**src/rtl/calc_main_if.sv**
```systemverilog
// Button and display bundle for calc_main: nine push-buttons in, seven-segment
// drive and the four BCD entry registers out.
interface calc_main_if;
  logic       B1, B2, B3, B4, B5, B6, B7, B8, B9;
  logic [6:0] seg;
  logic       dp;
  logic [3:0] anode;
  logic [3:0] digit1, digit2, digit3, digit4;

  modport master (
    output B1, B2, B3, B4, B5, B6, B7, B8, B9,
    input  seg, dp, anode, digit1, digit2, digit3, digit4
  );

  modport slave (
    input  B1, B2, B3, B4, B5, B6, B7, B8, B9,
    output seg, dp, anode, digit1, digit2, digit3, digit4
  );
endinterface

```
**src/rtl/calc_main.sv**
```systemverilog
// Two-operand BCD calculator with a multiplexed active-low 4-digit display.
// Optional macro DIV_ZERO_ERR_EN: divide by zero shows dashes instead of 0000.
module calc_main #(
  parameter int REFRESH_BITS = 17,
  parameter int SYNC_STAGES  = 2
) (
  input  logic        clk_in,
  input  logic        reset,
  calc_main_if.slave  bus
);

  typedef enum logic {ENTRY, RESULT} mode_t;

  logic [8:0]              w_btn;
  logic [8:0]              r_sync [SYNC_STAGES];
  logic [8:0]              r_prev;
  logic [8:0]              w_pulse;
  logic [3:0]              r_d1, r_d2, r_d3, r_d4;
  mode_t                   r_mode;
  logic [13:0]             r_result;
  logic                    r_neg;
  logic                    r_err;
  logic [REFRESH_BITS-1:0] r_refresh;

  logic [6:0]  w_d1x, w_d3x, w_a, w_b, w_mag;
  logic        w_op_any, w_op_neg, w_op_err;
  logic [13:0] w_op_res;
  logic [1:0]  w_sel;
  logic [15:0] w_value;
  logic [3:0]  w_nib;

  function automatic logic [3:0] inc10(input logic [3:0] d);
    return (d >= 4'd9) ? 4'd0 : d + 4'd1;
  endfunction

  // Shift-and-add-3 conversion; 14 bits covers the largest product 9801.
  function automatic logic [15:0] bin2bcd(input logic [13:0] bin);
    logic [29:0] s;
    s = {16'd0, bin};
    for (int i = 0; i < 14; i++) begin
      for (int d = 0; d < 4; d++) begin
        if (s[14+4*d +: 4] >= 4'd5) s[14+4*d +: 4] = s[14+4*d +: 4] + 4'd3;
      end
      s = s << 1;
    end
    return s[29:14];
  endfunction

  function automatic logic [6:0] seg7(input logic [3:0] d);
    case (d)
      4'd0: seg7 = 7'b1000000;
      4'd1: seg7 = 7'b1111001;
      4'd2: seg7 = 7'b0100100;
      4'd3: seg7 = 7'b0110000;
      4'd4: seg7 = 7'b0011001;
      4'd5: seg7 = 7'b0010010;
      4'd6: seg7 = 7'b0000010;
      4'd7: seg7 = 7'b1111000;
      4'd8: seg7 = 7'b0000000;
      4'd9: seg7 = 7'b0010000;
      default: seg7 = 7'h7F;
    endcase
  endfunction

  assign w_btn = {bus.B9, bus.B8, bus.B7, bus.B6, bus.B5,
                  bus.B4, bus.B3, bus.B2, bus.B1};

  // Synchroniser chain carries no reset so a button held across reset stays
  // high; r_prev resets to all-ones so such a button cannot fire afterwards.
  always_ff @(posedge clk_in) begin
    r_sync[0] <= w_btn;
    for (int i = 1; i < SYNC_STAGES; i++) r_sync[i] <= r_sync[i-1];
  end

  always_ff @(posedge clk_in) begin
    if (reset) r_prev <= '1;
    else       r_prev <= r_sync[SYNC_STAGES-1];
  end

  assign w_pulse = r_sync[SYNC_STAGES-1] & ~r_prev;

  assign w_d1x = {3'd0, r_d1};
  assign w_d3x = {3'd0, r_d3};
  assign w_a   = (w_d1x << 3) + (w_d1x << 1) + {3'd0, r_d2};
  assign w_b   = (w_d3x << 3) + (w_d3x << 1) + {3'd0, r_d4};
  assign w_mag = (w_a < w_b) ? (w_b - w_a) : (w_a - w_b);

  // Operation select: B5 > B6 > B7 > B8, always from the current digits.
  always_comb begin
    w_op_any = |w_pulse[7:4];
    w_op_res = '0;
    w_op_neg = 1'b0;
    w_op_err = 1'b0;
    if (w_pulse[4]) begin
      w_op_res = {7'd0, w_a} + {7'd0, w_b};
    end else if (w_pulse[5]) begin
      w_op_res = {7'd0, w_mag};
      w_op_neg = (w_a < w_b);
    end else if (w_pulse[6]) begin
      w_op_res = {7'd0, w_a} * {7'd0, w_b};
    end else if (w_pulse[7]) begin
      if (w_b == 7'd0) begin
`ifdef DIV_ZERO_ERR_EN
        w_op_err = 1'b1;
`else
        w_op_err = 1'b0;
`endif
      end else begin
        w_op_res = {7'd0, w_a / w_b};
      end
    end
  end

  always_ff @(posedge clk_in) begin
    if (reset) begin
      r_d1 <= '0; r_d2 <= '0; r_d3 <= '0; r_d4 <= '0;
      r_mode   <= ENTRY;
      r_result <= '0;
      r_neg    <= 1'b0;
      r_err    <= 1'b0;
    end else if (w_pulse[8]) begin
      r_d1 <= '0; r_d2 <= '0; r_d3 <= '0; r_d4 <= '0;
      r_mode <= ENTRY;
      r_neg  <= 1'b0;
      r_err  <= 1'b0;
    end else begin
      if (w_pulse[0]) r_d1 <= inc10(r_d1);
      if (w_pulse[1]) r_d2 <= inc10(r_d2);
      if (w_pulse[2]) r_d3 <= inc10(r_d3);
      if (w_pulse[3]) r_d4 <= inc10(r_d4);
      if (w_op_any) begin
        r_mode   <= RESULT;
        r_result <= w_op_res;
        r_neg    <= w_op_neg;
        r_err    <= w_op_err;
      end else if (|w_pulse[3:0]) begin
        r_mode <= ENTRY;
        r_neg  <= 1'b0;
        r_err  <= 1'b0;
      end
    end
  end

  always_ff @(posedge clk_in) begin
    if (reset) r_refresh <= '0;
    else       r_refresh <= r_refresh + {{(REFRESH_BITS-1){1'b0}}, 1'b1};
  end

  assign w_sel   = r_refresh[REFRESH_BITS-1 -: 2];
  assign w_value = (r_mode == RESULT) ? bin2bcd(r_result) : {r_d1, r_d2, r_d3, r_d4};

  always_comb begin
    case (w_sel)
      2'd0:    begin w_nib = w_value[15:12]; bus.anode = 4'b0111; end
      2'd1:    begin w_nib = w_value[11:8];  bus.anode = 4'b1011; end
      2'd2:    begin w_nib = w_value[7:4];   bus.anode = 4'b1101; end
      default: begin w_nib = w_value[3:0];   bus.anode = 4'b1110; end
    endcase
  end

  assign bus.seg    = r_err ? 7'b0111111 : seg7(w_nib);
  assign bus.dp     = ~((w_sel == 2'd0) && (r_mode == RESULT) && r_neg);
  assign bus.digit1 = r_d1;
  assign bus.digit2 = r_d2;
  assign bus.digit3 = r_d3;
  assign bus.digit4 = r_d4;

endmodule

```
**src/flat_wrapper.sv**
```systemverilog
// flat-port wrapper written by rule: the top's interface ports become plain ports
module calc_main_flat 
#(
  parameter int REFRESH_BITS = 17,
  parameter int SYNC_STAGES  = 2
)
  (clk_in, reset, bus_B1, bus_B2, bus_B3, bus_B4, bus_B5, bus_B6, bus_B7, bus_B8, bus_B9, bus_seg, bus_dp, bus_anode, bus_digit1, bus_digit2, bus_digit3, bus_digit4);
  calc_main_if bus_i ();
  input  logic clk_in;
  input  logic reset;
  input wire logic [$bits(bus_i.B1)-1:0] bus_B1;
  input wire logic [$bits(bus_i.B2)-1:0] bus_B2;
  input wire logic [$bits(bus_i.B3)-1:0] bus_B3;
  input wire logic [$bits(bus_i.B4)-1:0] bus_B4;
  input wire logic [$bits(bus_i.B5)-1:0] bus_B5;
  input wire logic [$bits(bus_i.B6)-1:0] bus_B6;
  input wire logic [$bits(bus_i.B7)-1:0] bus_B7;
  input wire logic [$bits(bus_i.B8)-1:0] bus_B8;
  input wire logic [$bits(bus_i.B9)-1:0] bus_B9;
  output wire logic [$bits(bus_i.seg)-1:0] bus_seg;
  output wire logic [$bits(bus_i.dp)-1:0] bus_dp;
  output wire logic [$bits(bus_i.anode)-1:0] bus_anode;
  output wire logic [$bits(bus_i.digit1)-1:0] bus_digit1;
  output wire logic [$bits(bus_i.digit2)-1:0] bus_digit2;
  output wire logic [$bits(bus_i.digit3)-1:0] bus_digit3;
  output wire logic [$bits(bus_i.digit4)-1:0] bus_digit4;
  assign bus_i.B1 = bus_B1;
  assign bus_i.B2 = bus_B2;
  assign bus_i.B3 = bus_B3;
  assign bus_i.B4 = bus_B4;
  assign bus_i.B5 = bus_B5;
  assign bus_i.B6 = bus_B6;
  assign bus_i.B7 = bus_B7;
  assign bus_i.B8 = bus_B8;
  assign bus_i.B9 = bus_B9;
  assign bus_seg = bus_i.seg;
  assign bus_dp = bus_i.dp;
  assign bus_anode = bus_i.anode;
  assign bus_digit1 = bus_i.digit1;
  assign bus_digit2 = bus_i.digit2;
  assign bus_digit3 = bus_i.digit3;
  assign bus_digit4 = bus_i.digit4;
  calc_main #(.REFRESH_BITS(REFRESH_BITS), .SYNC_STAGES(SYNC_STAGES)) u_core (.clk_in(clk_in), .reset(reset), .bus(bus_i));
endmodule
```
**config.mk**
```make
export PLATFORM = ihp-sg13g2
export DESIGN_NAME = calc_main_flat
export DESIGN_NICKNAME = d
export VERILOG_FILES = /design/src/rtl/calc_main_if.sv /design/src/rtl/calc_main.sv /design/src/flat_wrapper.sv
export SDC_FILE = /design/constraint.sdc
export NUM_CORES = 1
export LEC_CHECK = 0
export BUFFER_PORTS_ARGS = -buffer_cell sg13g2_buf_4
export CAP_MARGIN = 20
export CORE_MARGIN = 20
export CORE_UTILIZATION = 36
export DETAILED_ROUTE_END_ITERATION = 8
export PLACE_DENSITY = 0.6
export SYNTH_ARGS = -nofsm -noshare
export SYNTH_HDL_FRONTEND = slang
export SYNTH_SLANG_ARGS = --single-unit
```
**constraint.sdc**
```tcl
create_clock -name clk_in -period 4.45 [get_ports clk_in]
set_input_delay 1.1125 -clock clk_in [delete_from_list [all_inputs] [get_ports clk_in]]
set_output_delay 1.1125 -clock clk_in [all_outputs]
set_load 0.005 [all_outputs]
```
* Yosys cells after proc, flatten, opt, wreduce, memory -nomap -nowiden *
Memories as Yosys holds them, arrays and structs flattened.
Index checks and enable logic that the tools add are counted.

operators by class
  $add $sub $neg = 58
  multiply operators = 1
  divide/modulo/power cells = 1
  $lt $le $gt $ge = 51
  equality and inequality tests = 2
  shift-type cells = 0
  multiplexer cells = 64
  bitwise logic cells = 4
  reduce and logical (&&, ||, !) cells = 9

operators by type and width
  operator                                                                              count
  4-bit by 3-bit greater-or-equal comparator with 1-bit output (second input constant)  42
  4-bit 2-to-1 mux                                                                      40
  4-bit by 2-bit adder with 4-bit output (second input constant)                        33
  14-bit 2-to-1 mux                                                                     3
  3-bit 2-to-1 mux                                                                      10
  3-bit by 2-bit adder with 3-bit output (second input constant)                        9
  4-bit case mux with 3 select lines                                                    2
  7-bit 2-to-1 mux                                                                      3
  17-bit by 1-bit adder with 17-bit output (second input constant)                      1
  4-bit by 1-bit adder with 4-bit output (second input constant)                        4
  4-bit greater-or-equal comparator (second input constant)                             4
  16-bit 2-to-1 mux                                                                     1
  7-bit by 4-bit adder with 7-bit output                                                2
  7-bit by 5-bit adder with 7-bit output                                                2
  7-bit by 7-bit multiplier with 14-bit output                                          1
  7-bit subtractor                                                                      2
  1-bit by 2-bit adder with 3-bit output (second input constant)                        4
  1-bit by 3-bit greater-or-equal comparator with 1-bit output (second input constant)  4
  9-bit AND                                                                             1
  9-bit NOT                                                                             1
  7-bit by 7-bit adder with 8-bit output                                                1
  4-bit OR reduction                                                                    2
  7-bit by 7-bit divider with 7-bit output                                              1
  7-bit logical NOT                                                                     1
  other kinds (10)                                                                      16

storage, ports and cells
  register bits after elaboration = 58
  bits in latches = 0
  RAM bits = 18
  memory bits (read-only) = 112
  output and inout port bits = 28
  logic and storage cells = 201
  memories kept = 2

memory list
  name             depth  width  rd ports  clocked after Yosys merged registers in  wr ports  RTL line         source
  (no name shown)  16     7      1         0                                        0         calc_main.sv:50  case (d)
  u_core.r_sync    2      9      2         0                                        2         calc_main.sv:15  logic [8:0] r_sync [SYNC_STAGES];

* Longest topological paths before layout *
Gate-level depths: netlist of run 1.
An unclocked memory read counts as a cell.

  word-level depth = 29
  depth in mapped cells = 35

* Worst setup path before layout of run 1 *
Ideal clock, no wire load.

  path kind = reg2out
  start point = register u_core.r_result[9]
  end point = output bus_seg[3]
  arrival = 3,473 ps
  path slack = -135 ps
  stages on the path, launching flop included = 35
  path buffers = 10
  cell sequence = dfrbpq_1 buf_2 nand2b_1 buf_2 o21ai_1 a221oi_1 mux2_1 buf_2 a221oi_1 a21o_1 buf_2 a21oi_1 buf_2 xnor2_1 a221oi_1 a21o_1 buf_2 buf_2 nand2b_1 o21ai_1 mux2_1 buf_2 a21oi_1 buf_2 o21ai_1 a221oi_1 xnor2_1 a22oi_1 nand2_1 o21ai_1 o21ai_1 buf_2 nor2_1 mux2_1 o21ai_1

on the way
  longest elaborated chain between the ends = 21

ends and longest elaborated chain
  what                                                                                                                           RTL line            source
  start, declared                                                                                                                calc_main.sv:20     logic [13:0] r_result;
  start signal, assigned                                                                                                         calc_main.sv:133    r_result <= w_op_res;
  4-bit by 2-bit adder with 4-bit output / 4-bit by 3-bit greater-or-equal comparator with 1-bit output (equally long branches)  calc_main.sv:42     if (s[14+4*d +: 4] >= 4'd5) s[14+4*d +: 4] = s[14+4*d +: 4] + 4'd3;
  4-bit 2-to-1 mux (*)                                                                                                           calc_main.sv:42
  4-bit by 2-bit adder with 4-bit output / 4-bit by 3-bit greater-or-equal comparator with 1-bit output (equally long branches)  calc_main.sv:42
  4-bit 2-to-1 mux                                                                                                               calc_main.sv:42
  4-bit by 2-bit adder with 4-bit output / 4-bit by 3-bit greater-or-equal comparator with 1-bit output (equally long branches)  calc_main.sv:42
  4-bit 2-to-1 mux                                                                                                               calc_main.sv:42
  4-bit by 2-bit adder with 4-bit output (tied with other cells)                                                                 calc_main.sv:42
  4-bit 2-to-1 mux / 3-bit 2-to-1 mux (equally long branches)                                                                    calc_main.sv:42
  [5 not listed]                                                                                                                 n/a
  4-bit 2-to-1 mux / 3-bit 2-to-1 mux (equally long branches)                                                                    calc_main.sv:42
  4-bit by 2-bit adder with 4-bit output (tied with other cells)                                                                 calc_main.sv:42
  4-bit 2-to-1 mux / 3-bit 2-to-1 mux (equally long branches)                                                                    calc_main.sv:42
  4-bit by 2-bit adder with 4-bit output (tied with other cells)                                                                 calc_main.sv:42
  4-bit 2-to-1 mux / 3-bit 2-to-1 mux (equally long branches)                                                                    calc_main.sv:42
  16-bit 2-to-1 mux (*)                                                                                                          calc_main.sv:150    assign w_value = (r_mode == RESULT) ? bin2bcd(r_result) : {r_d1, r_d2, r_d3, r_d4};
  4-bit case mux with 3 select lines (*)                                                                                         calc_main.sv:153    case (w_sel)
  memory 16 x 7 bit (*)                                                                                                          n/a
  end, declared                                                                                                                  flat_wrapper.sv:20  output wire logic [$bits(bus_i.seg)-1:0] bus_seg;

Every way passes the cells marked *; elsewhere a longest branch is shown, timed or not.

* Final worst setup path of run 1 *
  start point = register u_core.r_result[10]
  end point = output bus_seg[3]

on the way
  longest elaborated chain between the ends = 23

ends and longest elaborated chain
  what                                                                                                                           RTL line
  4-bit by 2-bit adder with 4-bit output / 4-bit by 3-bit greater-or-equal comparator with 1-bit output (equally long branches)  calc_main.sv:42
  4-bit 2-to-1 mux (*)                                                                                                           calc_main.sv:42
  4-bit by 2-bit adder with 4-bit output / 4-bit by 3-bit greater-or-equal comparator with 1-bit output (equally long branches)  calc_main.sv:42
  4-bit 2-to-1 mux                                                                                                               calc_main.sv:42
  4-bit by 2-bit adder with 4-bit output / 4-bit by 3-bit greater-or-equal comparator with 1-bit output (equally long branches)  calc_main.sv:42
  4-bit 2-to-1 mux                                                                                                               calc_main.sv:42
  4-bit by 2-bit adder with 4-bit output (tied with other cells)                                                                 calc_main.sv:42
  4-bit 2-to-1 mux / 3-bit 2-to-1 mux (equally long branches)                                                                    calc_main.sv:42
  [7 not listed]                                                                                                                 n/a
  4-bit 2-to-1 mux / 3-bit 2-to-1 mux (equally long branches)                                                                    calc_main.sv:42
  4-bit by 2-bit adder with 4-bit output (tied with other cells)                                                                 calc_main.sv:42
  4-bit 2-to-1 mux / 3-bit 2-to-1 mux (equally long branches)                                                                    calc_main.sv:42
  4-bit by 2-bit adder with 4-bit output (tied with other cells)                                                                 calc_main.sv:42
  4-bit 2-to-1 mux / 3-bit 2-to-1 mux (equally long branches)                                                                    calc_main.sv:42
  16-bit 2-to-1 mux (*)                                                                                                          calc_main.sv:150
  4-bit case mux with 3 select lines (*)                                                                                         calc_main.sv:153
  memory 16 x 7 bit (*)                                                                                                          n/a

Marks and branches as above.

==> impl_metrics.csv, run 1 <==
group,metric,value,unit
global_route,grt_overflow_total,0,
power_and_ir_drop,p_per_area,92.80,nW/µm²
route,top_layer_used,"Metal5",
die,fp.coreArea,55570,µm²
timing,slew_viol_final,0,
worst_setup_path,critPathTopFamily,"compound AO/OA/AOI/OAI gates",
hold_path,hold_end,"u_core.r_sync[0][9]",
synth,synth_area,20340,µm²
route,wl_metal2,24260,µm
placed_design,dp_slack,-0.2729,ns
route,wl_metal4,2678,µm
timing,setup_viol,7,
cells_and_area,num-nets-final,2122,
cells_and_area,fillers,3695,
route,wl_metal3,20980,µm
synth,syn_area_per_cell,11.32,µm²
synth,synth_xor_area_share,10.49,%
synth,synth_compound_area_share,23.78,%
worst_setup_path,path_max_fanout,6,
clock_tree,clk_pin_slew,0.03,ns
worst_setup_path,reg2regPathDepth,31,
synth,seq_area_frac_synth,18.31,%
power_and_ir_drop,p_leak,2070,nW
synth,synth.top_cell.area_share,18.31,%
clock_tree,cts_tree,"built",
synth,netlist_top_cells_area,"dfrbpq_1 (18%), nor2_1 (7.7%), xnor2_1 (7.5%), o21ai_1 (7.3%), a21oi_1 (7.2%)",
global_route,grt_max_degree,17,
worst_setup_path,critPathArrivalTime,3.87,ns
route,via_per_inst,6.205,
route,wl_per_cell,22.72,µm
placed_design,globalplace.congestion,0.5141,
job,cap_violations,0,
synth,synth.distinct_cells,36,
synth,ys_ff_latch,76,
worst_setup_path,startpoint_type,"register",
hold_path,min_path_type,"reg2reg",
synth,synth_comb_area_leader,"simple AND/OR/NAND/NOR gates",
synth,synth.most_common_cell,"nor2_1",
synth,ys_top_cells_by_count,"nor2_1 (216), nand2_1 (184), o21ai_1 (163), a21oi_1 (161), buf_1 (142)",
placed_design,io_buffer_count,38,
timing,rsz0062_at_grt,"true",
timing,period_needed,4.987,ns
timing,slew_headroom,78.97,%
cells_and_area,drive_above_1_share,9.039,%
route,drtIter0Drc,808,
timing,final-hold-violation-count,0,
timing,fin_skew,0.01409,ns
timing,worst_pin_slew,0.5273,ns
hold_path,min-delay-start,"u_core.r_sync[0][0]",
timing,fmax,200.5,MHz
route,dr.pass1.iters,5,
synth,yosys_warnings,1,
die,fp.dieW,277.7,µm
synth,ys.flop_type,"dfrbpq_1",
timing,tns,-3.458,ns
clock_tree,cts_hold_buf,0,
global_route,track_usage,8.002,%
placed_design,dpl.hpwl,38880,µm
synth,synthMuxAreaShare,3.158,%
global_route,grt_pass1_vias,12580,
die,dieArea,77110,µm²
die,tap_cells,0,
die,num_io_pins,39,
timing,drv_fanout,1,
global_route,grt_pass1_wl,76430,µm
die,fp-row-count,62,
synth,synthSimpleGateAreaFrac,32.92,%
worst_setup_path,r2r_slack,0.12,ns
worst_setup_path,worst_r2r_startpoint,"u_core.bus.digit2[2]",
hold_path,worstHoldPathCells,0,
status,failed_checks,"max-fanout violations, negative setup slack",
synth,synthCells,1796,
worst_setup_path,critPathRequiredTime,3.34,ns
worst_setup_path,crit_path_max_incr_delay,0.20,ns
worst_setup_path,worstSetupEndpointType,"output port",
route,drtAntennaViolNets,0,
cells_and_area,num_antenna_cells,0,
timing,setup_ws,-0.5370,ns
timing,min_period_over_period,112.1,%
power_and_ir_drop,ir_drop,0.007062,V
die,die-height,277.7,µm
status,status,"finished with violations",
worst_setup_path,path_class,"reg2out",
worst_setup_path,crit_top_cell,"o21ai_1",
clock_tree,cts-htree-levels,4,
cells_and_area,syn_to_final_growth,16.64,%
global_route,antenna_found_initial,0,
route,vias,13110,
clock_tree,numCtsBuffers,17,
clock_tree,cts_root_buf,"buf_8",
clock_tree,clkSinkCount,76,
route,wl,48010,µm
route,drc,0,
worst_setup_path,cpMaxStageDelayCell,"dfrbpq_2",
die,start_util,36.60,%
worst_setup_path,crit_buf_inv,8,
clock_tree,clkLatencyLatePin,0.30,ns
worst_setup_path,rr_endpoint,"u_core.r_result[0]",
synth,yosys.area.top_type,"dfrbpq_1",
clock_tree,clockBufferDepth,2,
through the flow:
step / power, mW / hold WS (ns) / utilization [%] / instance area [µm²] / std cells
final: 2.201 / 0.1942 / 42.69 / 23720 / 2113
after global routing: 2.289 / 0.1950 / 42.69 / 23720 / 2113
after CTS: 2.188 / 0.1962 / 41.55 / 23090 / 2063
after detailed placement: 1.406 / 0.1842 / 39.78 / 22110 / 2027
after global placement: 1.399 / 0.1838 / 39.78 / 22110 / 2027
after floorplan: 1.300 / 0.1836 / - / 21020 / 1871
worst max path at each step:
stage                   startpoint    endpoint  slack (ns)  cells past startpoint
2_1_floorplan   u_core.r_result[9]  bus_seg[3]      -0.004                     34
3_3_place_gp   u_core.r_result[10]  bus_seg[3]       -0.20                     27
3_5_place_dp   u_core.r_result[10]  bus_seg[3]       -0.27                     29
4_1_cts        u_core.r_result[10]  bus_seg[3]       -0.49                     30
5_1_grt        u_core.r_result[10]  bus_seg[3]       -0.88                     30
6_report       u_core.r_result[10]  bus_seg[3]       -0.54                     30
layout by cell type (no fill, tap or decap), types with 13 or more instances in the layout:
cell type	netlist	final
nor2_1	216	213
buf_4	15	46
mux2_1	27	26
a22oi_1	49	49
buf_2	65	50
xnor2_1	105	105
a221oi_1	45	45
buf_1	142	344
nor3_1	71	70
dfrbpq_1	76	63
tiehi	1	76
or2_1	35	33
buf_16	0	16
a21oi_1	161	147
inv_1	50	53
nor2b_1	38	35
nand2b_1	48	46
dfrbpq_2	0	13
nand4_1	27	27
a21oi_2	0	14
a21o_1	55	53
o21ai_1	163	163
nand3_1	75	75
and2_1	31	26
nand2_1	184	177
xor2_1	42	42
nand3b_1	15	15
cell families after synthesis:
group / after synthesis
AOI/OAI and AO/OA: 474
xor gates and xnor gates: 147
buffers and inverters: 280
DFF: 76
muxes: 31
other: 1
and+or+nand+nor: 787
sequential cells by signal, summed over array words and instances, names as in the netlist:
| name | cells |
|---|---|
| u_core.bus.digit2 | 4 |
| u_core.r_prev | 9 |
| u_core.bus.digit3 | 4 |
| u_core.r_sync | 18 |
| u_core.r_result | 14 |
| u_core.r_mode | 1 |
| u_core.r_refresh | 17 |
| u_core.bus.digit1 | 4 |
| u_core.r_neg | 1 |
| u_core.bus.digit4 | 4 |
layer usage:
| metal | vias to the layer above | global-route usage [%] |
|---|---|---|
| Metal1 | 6714 | - |
| Metal2 | 5955 | 19.58 |
| Metal3 | 438 | 12.88 |
| Metal4 | 5 | 0.2631 |
| Metal5 | - | 0 |
power breakdown:
group          switching [mW]  internal, mW
registers              0.0116         0.939
clock network           0.230         0.540
logic                   0.277         0.202
total                   0.519          1.68
layout make-up:
cell class              count  area, µm²  share of cell area, %
flip-flops and latches     76       3747                  15.79
clock buffers              17      749.3                  3.159
inverters                  50      274.0                  1.155
tie cells                  76      551.6                  2.325
clock inverters             4      21.77                0.09178
multi-input cells        1439      14500                  61.13
repair buffers            451       3877                  16.34
repair_timing:
| action | 4_1_cts | 5_1_grt |
|---|---|---|
| hold endpoints to repair | 0 | 0 |
| setup buffers | 15 | 51 |
| pin swaps | 15 | 70 |
| endpoints found under the setup margin | 8 | 9 |
| gates resized for setup | 27 | 64 |
No activity file was read; power rests on OpenSTA's default activity.
==> inputs of run 2 (changes only) <==
--- a/config.mk
+++ b/config.mk
@@ -7,2 +7,3 @@
 export LEC_CHECK = 0
+export ABC_AREA = 1
 export BUFFER_PORTS_ARGS = -buffer_cell sg13g2_buf_4
@@ -12,3 +13,4 @@
 export DETAILED_ROUTE_END_ITERATION = 8
-export PLACE_DENSITY = 0.6
+export PLACE_DENSITY = 0.61
+export SKIP_CTS_REPAIR_TIMING = 1
 export SYNTH_ARGS = -nofsm -noshare
--- a/constraint.sdc
+++ b/constraint.sdc
@@ -3,2 +3,2 @@
 set_output_delay 1.1125 -clock clk_in [all_outputs]
-set_load 0.005 [all_outputs]
+set_load 0.05 [all_outputs]
==> run 2 against run 1 <==
  * The run still ends with max-fanout violations, negative setup slack unresolved
  * Via count is 32% lower
  * Largest power group unchanged
  * Flip-flop and latch count unchanged
  * Non-clock buffer count fell by 98
  * Final area is 21% lower
  * Count of clock-buffer cells in the layout increased by 11
  * Clock skew increased by 0.0088 ns
  * Final cell count fell by 19%
  * Clock power rose by 6.3%
  * First-iteration DRC count down 51%
  * Synthesized area decreased by 28%
==> impl_metrics.csv, run 2 <==
group,metric,value,unit
status,status,"finished with violations",
status,failed_checks,"max-fanout violations, negative setup slack",
die,fp.dieW,241.1,µm
synth,synth.distinct_cells,34,
die,fp.coreArea,39440,µm²
timing,setup_ws,-1.522,ns
clock_tree,clk_pin_slew,0.03,ns
cells_and_area,stdcell_count,1720,
die,tap_cells,0,
worst_setup_path,startpoint_type,"register",
cells_and_area,num_antenna_cells,0,
synth,netlist_top_cells_area,"dfrbpq_1 (26%), nand2_1 (11%), nor2_1 (8.2%), xnor2_1 (6.1%), nand2_2 (6.1%)",
synth,yosys.area.top_type,"dfrbpq_1",
cells_and_area,top_regs,"u_core.r_sync (18), u_core.r_refresh (17), u_core.r_result (14)",
die,start_util,36.93,%
worst_setup_path,path_max_fanout,4,
die,fp-row-count,52,
global_route,grt_pass1_vias,8816,
timing,whs,0.1920,ns
timing,period_needed,5.972,ns
timing,tns,-10.55,ns
route,wl_per_cell,18.34,µm
worst_setup_path,critPathArrivalTime,4.86,ns
die,dieArea,58150,µm²
synth,ys_ff_latch,76,
synth,synthCells,1293,
route,vias,8977,
timing,min_period_over_period,134.2,%
job,cap_violations,0,
synth,synth.top_cell.area_share,25.56,%
global_route,grt_pass1_wl,50410,µm
die,num_io_pins,39,
route,via_per_inst,5.219,
clock_tree,numCtsBuffers,17,
timing,worst_pin_slew,0.4170,ns
worst_setup_path,critPathTopFamily,"simple AND/OR/NAND/NOR gates",
timing,slew_viol_final,0,
power_and_ir_drop,ir_drop,0.007179,V
cells_and_area,fillers,2579,
placed_design,globalplace.congestion,0.4827,
timing,fmax,167.5,MHz
route,wl_metal4,1155,µm
worst_setup_path,crit_buf_inv,7,
synth,yosys_warnings,1,
placed_design,dp_slack,-1.054,ns
hold_path,min_path_type,"reg2reg",
synth,syn_area_per_cell,11.26,µm²
route,drtAntennaViolNets,0,
synth,ys_top_cells_by_count,"nand2_1 (212), nor2_1 (165), inv_1 (152), a21oi_1 (97), o21ai_1 (91)",
synth,ys.flop_type,"dfrbpq_1",
timing,slew_headroom,83.37,%
power_and_ir_drop,finalPower,2.456,mW
route,wl_metal3,13350,µm
cells_and_area,seqCellArea,3729,µm²
global_route,antenna_found_initial,0,
timing,rsz0062_at_grt,"true",
cells_and_area,largest_register,"u_core.r_sync",
global_route,grt_overflow_total,0,
worst_setup_path,critPathRequiredTime,3.34,ns
route,drtIter0Drc,394,
cells_and_area,largest_register_ffs,18,
clock_tree,cts-htree-levels,4,
power_and_ir_drop,p_per_area,130.9,nW/µm²
global_route,grt_max_degree,17,
placed_design,dp_cells,1644,
route,wl,31540,µm
clock_tree,clkLatencyLatePin,0.31,ns
clock_tree,clkSinkCount,76,
placed_design,io_buffer_count,38,
cells_and_area,most-common-layout-cells,"buf_1 (311), nand2_1 (193), nor2_1 (160)",
cells_and_area,num-nets-final,1718,
timing,drv_fanout,1,
power_and_ir_drop,p_leak,1358,nW
clock_tree,cts_root_buf,"buf_8",
worst_setup_path,crit_top_cell,"nand2_2",
route,drc,0,
die,die-height,241.1,µm
worst_setup_path,cpMaxStageDelayCell,"dfrbpq_2",
route,dr.pass1.iters,4,
worst_setup_path,worstSetupEndpointType,"output port",
timing,final-hold-violation-count,0,
cells_and_area,multiInputGateArea,9651,µm²
clock_tree,cts_tree,"built",
placed_design,dpl.hpwl,25490,µm
global_route,track_usage,7.138,%
synth,seq_area_frac_synth,25.56,%
route,wl_metal2,17040,µm
cells_and_area,syn_to_final_growth,28.79,%
clock_tree,clockBufferDepth,2,
timing,setup_viol,9,
cells_and_area,drive_above_1_share,13.95,%
synth,synth.most_common_cell,"nand2_1",
worst_setup_path,crit_path_max_incr_delay,0.20,ns
cells_and_area,final_common_cell,"buf_1",
synth,synth_area,14560,µm²
timing,fin_skew,0.02290,ns
worst_setup_path,path_class,"reg2out",
-- run 2: changes by cell type after synthesis, sizes merged, moves of 33 or more --
cell	before	now
a21o	56	12
a21oi	161	102
a221oi	45	12
a22oi	49	14
buf	230	33
inv	50	171
nand2	186	293
nor2	217	171
nor3	73	34
o21ai	163	91
xnor2	105	61
-- run 2: routing by layer --
layer / track usage, % / part of all wire, % / vias up
Metal1: - / - / 4941
Metal2: 17.65 / 54 / 3854
Metal3: 11.50 / 42 / 182
Metal4: 0.05241 / 3.7 / 0
Metal5: 0 / 0 / -
-- run 2: stage by stage --
step,utilization (%),cell area [µm²]
after global routing,47.56,18760
after detailed placement,43.91,17320
after global placement,43.91,17320
after CTS,46.07,18170
after floorplan,-,15110
final,47.56,18760
-- run 2: kinds of logic (layout without fill, tap and decap cells) --
kind of cell | Yosys count | count (layout) | synth area share [%]
XOR/XNOR | 108 | 108 | 10.76
AND/OR/NAND/NOR | 673 | 673 | 38.98
other | 1 | 76 | 0.04983
AO/OA/AOI/OAI | 231 | 231 | 15.49
flip-flops | 76 | 76 | 25.56
buffers and inverters | 204 | 556 | 9.144
-- run 2: worst reg2reg max path: cells and delay by family (launching register included) --
family,cells,stage delay (ns)
xor+xnor,2,0.23
flops,1,0.20
buf+inv,3,0.21
compound gates,4,0.37
simple gates,51,3.49
-- run 2: final timing paths --
check / from / endpoint / slack [ns] / depth (start not counted)
setup / recovery: u_core.r_result[11] / bus_seg[3] / -1.52 / 52
hold / removal: u_core.r_sync[0][3] / u_core.r_sync[0][12] / 0.19 / 0
setup reg to reg: u_core.bus.digit3[0] / u_core.r_result[0] / -0.21 / 60
hold reg to reg: u_core.r_sync[0][3] / u_core.r_sync[0][12] / 0.19 / 0
-- run 2: cell type report --
class	instances	area share (%)
Clock buffer	28	4.421
Clock inverter	4	0.1161
Inverter	171	5.310
Multi-Input combinational cell	1012	51.45
Sequential cell	76	19.88
Tie cell	76	2.941
Timing Repair Buffer	353	15.88
-- run 2: where the power goes --
part	switching [mW]	internal (mW)	total, mW
Combinational	0.382	0.308	0.690
Sequential	0.00761	0.938	0.945
Clock	0.251	0.569	0.821
==> inputs of run 3 (changes only) <==
Settings changed: CORE_MARGIN 20 to unset, REMOVE_ABC_BUFFERS set to 1, TNS_END_PERCENT set to 10.
==> run 3 against run 2 <==
  * The run still ends with max-fanout violations, negative setup slack unresolved
  * Die area decreased by 4.1%
  * Count of clock-buffer cells in the layout fell by 11
  * Core utilization is 0.92 points lower
  * Clock power fell by 5.7%
  * Register-to-register slack better by 0.11 ns
  * Final cell count down 1.8%
  * Clock skew fell by 0.016 ns
  * Critical path depth up 4
  * Final area fell by 1.9%
  * Critical endpoint unchanged
  * Largest power group unchanged
==> impl_metrics.csv, run 3 (synthesis results as in run 2) <==
group,metric,value,unit
clock_tree,numCtsBuffers,17,
die,start_util,36.93,%
clock_tree,cts_tree,"built",
power_and_ir_drop,p_per_area,128.3,nW/µm²
timing,worst_pin_slew,0.4428,ns
power_and_ir_drop,pwr-share-seq,40.1,%
placed_design,dp_slack,-1.062,ns
clock_tree,clkLatencyLatePin,0.30,ns
global_route,grt_max_degree,17,
route,vias,8786,
worst_setup_path,path_max_fanout,4,
placed_design,dp_cells,1645,
route,wl_per_cell,17.93,µm
timing,slew_viol_final,0,
timing,rsz0062_at_grt,"true",
worst_setup_path,startpoint_type,"register",
worst_setup_path,path_class,"reg2out",
worst_setup_path,critPathArrivalTime,4.76,ns
status,failed_checks,"max-fanout violations, negative setup slack",
cells_and_area,stdcell_count,1689,
power_and_ir_drop,p_leak,1382,nW
cells_and_area,num_antenna_cells,0,
worst_setup_path,worstSetupEndpointType,"output port",
global_route,antenna_found_initial,0,
clock_tree,clkSinkCount,76,
die,tap_cells,0,
timing,fin_skew,0.006493,ns
power_and_ir_drop,pwr-share-comb,27.1,%
die,fp.coreArea,39440,µm²
die,fp.dieW,236.1,µm
worst_setup_path,critPathRequiredTime,3.34,ns
job,cap_violations,0,
die,fp-row-count,52,
status,status,"finished with violations",
global_route,track_usage,7.240,%
timing,min_period_over_period,132.0,%
power_and_ir_drop,p_int,1.763,mW
cells_and_area,num-nets-final,1698,
route,dr.pass1.iters,5,
timing,setup_viol,8,
die,die-height,236.1,µm
clock_tree,clk_pin_slew,0.03,ns
worst_setup_path,crit_path_max_incr_delay,0.20,ns
power_and_ir_drop,ir_drop,0.009600,V
worst_setup_path,crit_top_cell,"nand2_2",
cells_and_area,most-common-layout-cells,"buf_1 (281), nand2_1 (203), nor2_1 (162)",
worst_setup_path,cpMaxStageDelayCell,"dfrbpq_2",
cells_and_area,fin_area,18400,µm²
cells_and_area,final_common_cell,"buf_1",
cells_and_area,largest_register,"u_core.r_sync",
clock_tree,clockBufferDepth,2,
route,via_per_inst,5.202,
cells_and_area,top_regs,"u_core.r_sync (18), u_core.r_refresh (17), u_core.r_result (14)",
cells_and_area,syn_to_final_growth,26.31,%
timing,slew_headroom,82.34,%
global_route,grt_pass1_wl,48820,µm
route,wl,30290,µm
clock_tree,cts-htree-levels,4,
timing,setup_ws,-1.425,ns
timing,period_needed,5.875,ns
placed_design,dpl.hpwl,24910,µm
placed_design,io_buffer_count,38,
placed_design,globalplace.congestion,0.4834,
timing,drv_fanout,1,
route,drtAntennaViolNets,0,
power_and_ir_drop,p_switching,595.1,µW
clock_tree,cts_root_buf,"buf_8",
global_route,grt_pass1_vias,8645,
cells_and_area,final_util,46.65,%
hold_path,min_path_type,"reg2reg",
cells_and_area,drive_above_1_share,12.61,%
placed_design,place_area,17370,µm²
power_and_ir_drop,p_clk_share,32.8,%
timing,final-hold-violation-count,0,
global_route,grt_overflow_total,0,
route,drc,0,
cells_and_area,multiInputGateArea,9562,µm²
die,dieArea,55760,µm²
die,num_io_pins,39,
route,drtIter0Drc,446,
power_and_ir_drop,swShare,25.22,%
cells_and_area,largest_register_ffs,18,
cells_and_area,fillers,2567,
timing,fmax,170.2,MHz
cells_and_area,seqCellArea,3725,µm²
-- run 3: changes by cell type in the layout (fill, tap and decap cells not counted), moves of 3 or more --
cell,delta
buf_1,-30
nand2_2,-10
nand2_1,+10
inv_1,+3
a21oi_2,-6
a21oi_1,+6
buf_8,-3
-- run 3: per-stage QoR --
stage | hold slack [ns] | setup TNS, ns | power [mW]
6_report | 0.1926 | -9.911 | 2.360
5_1_grt | 0.1978 | -14.08 | 2.472
4_1_cts | 0.1939 | -9.787 | 2.351
3_5_place_dp | 0.1862 | -7.229 | 1.565
3_3_place_gp | 0.1839 | -5.435 | 1.552
2_1_floorplan | 0.1836 | -6.491 | 1.327
-- run 3: path summary, 6_finish.rpt --
kind                    endpoint                  from  slack, ns  cells after the start
max                   bus_seg[3]   u_core.r_result[11]      -1.43                     56
min          u_core.r_sync[0][9]   u_core.r_sync[0][0]       0.19                      0
max reg2reg   u_core.r_result[0]  u_core.bus.digit3[0]      -0.10                     63
min reg2reg  u_core.r_sync[0][9]   u_core.r_sync[0][0]       0.19                      0
-- run 3: area by class of cell --
class                      count  area share (%)
clock inverter                 4          0.1184
timing repair buffer         333           15.22
sequential                    76           20.25
inverter                     171           5.365
clock buffer                  17           4.073
tie                           76           2.998
multi-input combinational   1012           51.98
-- run 3: power groups by stage --
stage / sequential (mW) / combinational [mW] / clock (mW)
3_3_place_gp: 0.953 / 0.600 / 0
6_report: 0.946 / 0.641 / 0.774
3_5_place_dp: 0.953 / 0.612 / 0
2_1_floorplan: 0.956 / 0.371 / 0
5_1_grt: 0.947 / 0.710 / 0.816
4_1_cts: 0.945 / 0.615 / 0.790
-- run 3: per-layer routing --
metal / part of all wire [%] / wire length (µm) / track usage, %
Metal5: 0.15 / 46 / 0
Metal4: 3.2 / 976 / 0.08584
Metal3: 43 / 12990 / 11.86
Metal2: 54 / 16280 / 17.55
-- run 3: critical path: cells and delay by family (launching register included) --
family | cells | cell delay (ns)
AO/OA/AOI/OAI | 8 | 0.75
flip-flops | 1 | 0.20
XOR/XNOR | 6 | 0.69
AND/OR/NAND/NOR | 34 | 2.39
buffers and inverters | 8 | 0.43
